## config.mk

```make
export PLATFORM = ihp-sg13g2
export DESIGN_NAME = cpu_mem_responder
export DESIGN_NICKNAME = d
export VERILOG_FILES = /design/src/rtl/cpu_mem_responder.sv
export SDC_FILE = /design/constraint.sdc
export NUM_CORES = 2
export LEC_CHECK = 0
export BUFFER_PORTS_ARGS = -buffer_cell sg13g2_buf_2
export CORE_MARGIN = 20
export CORE_UTILIZATION = 55
export CTS_BUF_LIST = sg13g2_buf_8 sg13g2_buf_16
export CTS_CLUSTER_DIAMETER = 50
export CTS_CLUSTER_SIZE = 8
export DETAILED_ROUTE_END_ITERATION = 8
export PLACE_DENSITY = 0.74
export SYNTH_ARGS = -nofsm -noshare
export SYNTH_HDL_FRONTEND = slang
export SYNTH_SLANG_ARGS = --single-unit
```

## constraint.sdc

```tcl
create_clock -name clk -period 4.7 [get_ports clk]
set_input_delay 0.94 -clock clk [delete_from_list [all_inputs] [get_ports clk]]
set_output_delay 0.94 -clock clk [all_outputs]
set_load 0.1 [all_outputs]
```

## src/rtl/cpu_mem_responder.sv

```systemverilog
// Memory-side responder for the CPU bus: ROM below ROM_LIMIT, RAM above it,
// fixed wait-state insertion and a one-cycle mem_ready/bus_err completion pulse.
module cpu_mem_responder #(
    parameter logic [15:0] ROM_LIMIT   = 16'h0100,
    parameter int          RAM_DEPTH   = 256,
    parameter int          WAIT_STATES = 1
) (
    input  logic        clk,
    input  logic        reset_n,
    input  logic [15:0] addr_bus,
    input  logic        mem_read,
    input  logic        mem_write,
    input  logic [7:0]  wr_data,
    output logic [7:0]  rd_data,
    output logic        rd_data_oe,
    output logic        mem_ready,
    output logic        bus_err,
    input  logic        load_en,
    input  logic [7:0]  load_addr,
    input  logic [7:0]  load_data
);

    localparam int          RAM_AW    = (RAM_DEPTH > 1) ? $clog2(RAM_DEPTH) : 1;
    localparam logic [16:0] RAM_SPAN  = 17'(RAM_DEPTH);
    localparam bit          NO_WAIT   = (WAIT_STATES == 0);
    localparam logic [3:0]  WAIT_LAST = NO_WAIT ? 4'd0 : 4'(WAIT_STATES - 1);

    typedef enum logic [1:0] {IDLE, WAIT, RESP} state_t;

    logic [7:0] rom [256];
    logic [7:0] ram [RAM_DEPTH];

    state_t             state, state_nxt;
    logic [3:0]         wait_cnt;
    logic [15:0]        addr_q;
    logic [7:0]         data_q;
    logic               rd_q, wr_q;

    logic [15:0]        acc_addr;
    logic [7:0]         acc_data;
    logic               acc_rd, acc_wr;
    logic [15:0]        ram_off;
    logic [RAM_AW-1:0]  ram_idx;
    logic               hit_rom, hit_ram, conflict;
    logic               resp_go, acc_err, ram_we;
    logic [7:0]         read_val;

    always_comb begin
        state_nxt = state;
        resp_go   = 1'b0;
        case (state)
            IDLE: begin
                if (mem_read || mem_write) begin
                    state_nxt = NO_WAIT ? RESP : WAIT;
                    resp_go   = NO_WAIT;
                end
            end
            WAIT: begin
                if (wait_cnt == WAIT_LAST) begin
                    state_nxt = RESP;
                    resp_go   = 1'b1;
                end
            end
            RESP:    state_nxt = IDLE;
            default: state_nxt = IDLE;
        endcase
    end

    // With no wait states the access resolves on the sampling edge itself,
    // so decode looks at the live bus in IDLE and at the latched copy otherwise.
    always_comb begin
        acc_addr = addr_q;
        acc_data = data_q;
        acc_rd   = rd_q;
        acc_wr   = wr_q;
        if (state == IDLE) begin
            acc_addr = addr_bus;
            acc_data = wr_data;
            acc_rd   = mem_read;
            acc_wr   = mem_write;
        end

        ram_off  = acc_addr - ROM_LIMIT;
        ram_idx  = ram_off[RAM_AW-1:0];
        hit_rom  = (acc_addr < ROM_LIMIT);
        hit_ram  = !hit_rom && ({1'b0, ram_off} < RAM_SPAN);
        conflict = acc_rd && acc_wr;
        acc_err  = conflict || !(hit_rom || hit_ram) || (acc_wr && hit_rom);
        ram_we   = reset_n && resp_go && acc_wr && !conflict && hit_ram;

        read_val = 8'h00;
        if (acc_rd && !conflict) begin
            if (hit_rom)
                read_val = rom[acc_addr[7:0]];
            else if (hit_ram)
                read_val = ram[ram_idx];
        end
    end

    always_ff @(posedge clk or negedge reset_n) begin
        if (!reset_n) begin
            state    <= IDLE;
            wait_cnt <= 4'd0;
        end else begin
            state    <= state_nxt;
            wait_cnt <= (state == WAIT) ? wait_cnt + 4'd1 : 4'd0;
        end
    end

    always_ff @(posedge clk or negedge reset_n) begin
        if (!reset_n) begin
            mem_ready  <= 1'b0;
            bus_err    <= 1'b0;
            rd_data_oe <= 1'b0;
            rd_data    <= 8'h00;
        end else if (resp_go) begin
            mem_ready  <= 1'b1;
            bus_err    <= acc_err;
            rd_data_oe <= acc_rd && !conflict;
            rd_data    <= read_val;
        end else begin
            mem_ready  <= 1'b0;
            bus_err    <= 1'b0;
            rd_data_oe <= 1'b0;
            rd_data    <= 8'h00;
        end
    end

    always_ff @(posedge clk) begin
        if (state == IDLE) begin
            addr_q <= addr_bus;
            data_q <= wr_data;
            rd_q   <= mem_read;
            wr_q   <= mem_write;
        end
    end

    // Read capture sees the pre-load value when a preload hits the same edge.
    always_ff @(posedge clk) begin
        if (load_en)
            rom[load_addr] <= load_data;
    end

    always_ff @(posedge clk) begin
        if (ram_we)
            ram[ram_idx] <= acc_data;
    end

endmodule

```

==> summary.txt <==
Outcome: finished, violations left
Failing checks: fanout limit
Flops & latches, synth: 4,139
Die Area: 742,000 um^2
H-tree level count: 7
Clock share of power: 33.8%
Pleak: 18,000 nW
Clock period minus worst slack: 4.42 ns
Initial antenna violation count: 27
# DRC: 0
Post-synthesis cell area: 371,000 um^2
Slew margin rel.: 41.8%
Largest net degree at the start of global routing: 17
Hold-fix buffers, CTS: 0
Layout area overhead: 16.0%
Pint: 85.6 mW
Max Fanout on Critical Path: 8
Post-CTS Resized: 0
Warnings, synthesis: 1
Clock slew at the register clock pins of the worst setup and hold paths: 0.02 ns
Reg2reg path depth: 16
Crit path capture type: flop
GP Congestion: 0.508
Slew Viols, Final: 0
Fmax: 226 MHz
Post-route cell area: 431,000 um^2
Die height: 862 um
Sequential share of power: 42.1%
Max-cap viol count: 0
Post-synthesis sequential area ratio: 54.6%
Worst R2R Setup Slack: 0.32 ns
PwrDens: 273 nW/um^2
TritonCTS clock tree: built
DRT Pass-1 Iters: 5
Origin of the worst min-delay path: ram[71][2]$_DFFE_PP_
Overall Power: 117 mW
Initial Util: 55.4%
Clock root buffer master: buf_16
Synth Flop Type: dfrbpq_1
Vias in the first global route: 149,237
Nets: 23,820
WL/cell: 37.6 um
Worst r2r src: state[0]$_DFFE_PN0P_
Worst-case clock buffer depth: 5
Worst Skew: 0.0210 ns
Area post-placement: 390,000 um^2
Hold Violations, Final: 0
CTS Sinks: 4,139
TritonCTS buffer count: 794
Psw: 31.8 mW
Io pins: 56
GRT Resource Usage Total: 15.1%
Final period util: 94.0%
Core ar.: 671,000 um^2
Gate power share: 24.1%
Sw Ratio: 27.1%
WS Path Type: in2reg
Arr. time, crit path: 4.84 ns
Final wirelength: 905,000 um
ANT nets after route: 0
R2R Path End: rd_data[7]$_DFF_PN0_
Hold Crit Class: reg2reg
Synth top area cells: dfrbpq_1, mux2_1, nand2_1
Post-synth top area cell: dfrbpq_1
Die X: 862 um
Worst Path Required: 5.12 ns
Synth cell types: 39
HPWL after detailed placement: 692,000 um
Tap Cells: 0
Global-route wire length before repair: 1,270,000 um
RSZ-0062 raised after global routing: no
1st-iter DRT viols: 12,644
Worst VDD drop: 0.0137 V
GRT overflow: 0
End of the worst hold path: ram[71][2]$_DFFE_PP_
Crit start category: primary input
Max-fanout violation count: 5
Syn Inst Count: 18,410
Worst-Skew Late Latency: 0.58 ns
Share of layout cells above drive strength 1: 7.28%
Vias/cell: 6.40
Mapped Avg Cell Area: 20.2 um^2
Number of port buffers: 55
Worst-margin pin slew: 1.46 ns
Setup Viol. Count Final: 0
Hold path cells: 2
Setup bufs post-CTS: 0
Rows: 216
Via Count: 154,241
Top cell type's share of synthesized area: 54.6%
## critical path: stages
cell and delay (ns):
buf_2 0.06, inv_1 0.10, mux2_1 0.39, inv_4 0.12, buf_2 0.16, nor2_1 0.14
buf_4 0.21, buf_2 0.27, buf_1 0.35, buf_1 0.30, nand3_1 0.12, o21ai_1 0.09
nor3_1 0.11, o21ai_1 0.34, o21ai_1 0.34, nor4_1 0.67, o21ai_1 0.11
## sequential cells by signal (all words and copies together), names as in the netlist
signal,count
rd_q,1
wr_q,1
data_q,8
ram,2048
mem_ready,1
addr_q,16
state,2
bus_err,1
rom,2048
rd_data,8
wait_cnt,4
rd_data_oe,1
## cell usage in the layout (no fill, tap or decap), types with 67 or more instances in the layout
cell type and instances:
a21oi_1 67, buf_1 2110, buf_16 849, buf_2 294, buf_8 73, dfrbpq_1 4139
inv_1 203, inv_2 74, mux2_1 3002, mux4_1 193, nand2_1 3636, nand2_2 352
nand3_1 802, nand4_1 115, nor2_1 680, nor3_1 227, nor4_1 105, o21ai_1 2658
tiehi 4122
## cells in the mapped netlist (27+ instances only)
cell      count
buf_2       120
dfrbpq_1   4139
buf_8       488
nand2_1    3636
o21ai_1    2658
a221oi_1     27
or4_1        39
nand3_1     802
nor2_1      680
buf_1       831
nand2_2     352
buf_4       473
nand2b_1     29
a22oi_1      60
inv_1        89
nor4_1      105
mux2_1     3002
buf_16      120
and4_1       31
nand4_1     115
a21oi_1      67
nor3_1      227
mux4_1      193
and2_1       40
## power groups by stage
stage / sequential (mW) / combinational, mW / clock (mW)
global placement: 49.7 / 27.5 / 0
floorplan: 49.6 / 18.6 / 0
global route: 49.4 / 29.9 / 40.8
finish: 49.4 / 28.4 / 39.7
CTS: 49.4 / 27.8 / 39.4
detailed placement: 49.8 / 27.6 / 0
## cells by family (layout without fill, tap and decap cells)
logic type | count (synthesis) | after routing | synth area share (%)
AND/OR/NAND/NOR | 6125 | 6125 | 13.3
flip-flops | 4139 | 4139 | 54.6
multiplexers | 3197 | 3197 | 16.7
AO/OA/AOI/OAI | 2821 | 2821 | 6.97
buffers and inverters | 2124 | 3686 | 8.47
XOR/XNOR | 3 | 3 | 0.0117
other | 1 | 4130 | 0.00195
## stage by stage
stage | util (%) | setup WS, ns | cells | hold WS [ns] | setup TNS [ns]
global route | 64.2 | 0.0860 | 24094 | 0.289 | 0
detailed placement | 58.1 | -0.270 | 22979 | 0.274 | -0.557
finish | 64.2 | 0.282 | 24101 | 0.279 | 0
floorplan | - | 2.19 | 22531 | 0.262 | 0
CTS | 64.2 | 0.305 | 24093 | 0.281 | 0
global placement | 58.1 | -0.222 | 22979 | 0.269 | -0.502
## routing by layer
metal   global-route usage (%)  wire (um)  vias to the layer above
Metal1                       -          -                    73272
Metal2                    35.8     432000                    73892
Metal3                    24.1     396000                     6870
Metal4                    1.72      74200                      207
Metal5                   0.125       3150                        -
## worst max path at each step
stage / from / endpoint / slack [ns] / cells past startpoint
2_1_floorplan: addr_bus[0] / rd_data[4]$_DFF_PN0_ / 2.19 / 12
3_3_place_gp: addr_bus[3] / rd_data[7]$_DFF_PN0_ / -0.22 / 17
3_5_place_dp: addr_bus[3] / rd_data[7]$_DFF_PN0_ / -0.27 / 17
4_1_cts: state[0]$_DFFE_PN0P_ / rd_data[7]$_DFF_PN0_ / 0.31 / 16
5_1_grt: state[0]$_DFFE_PN0P_ / rd_data[7]$_DFF_PN0_ / 0.09 / 16
6_report: addr_bus[3] / rd_data[7]$_DFF_PN0_ / 0.28 / 17
## layout make-up
| type | instances | area [um^2] |
|---|---|---|
| repair buffers | 2480 | 19300 |
| inverters | 92 | 517 |
| multi-input cells | 12146 | 137000 |
| clock inverters | 217 | 1470 |
| tie cells | 4122 | 29900 |
| diodes | 8 | 43.5 |
| clock buffers | 897 | 39600 |
| fillers | 30888 | 240000 |
| flip-flops and latches | 4139 | 203000 |
No activity file was read; power rests on OpenSTA's default activity.
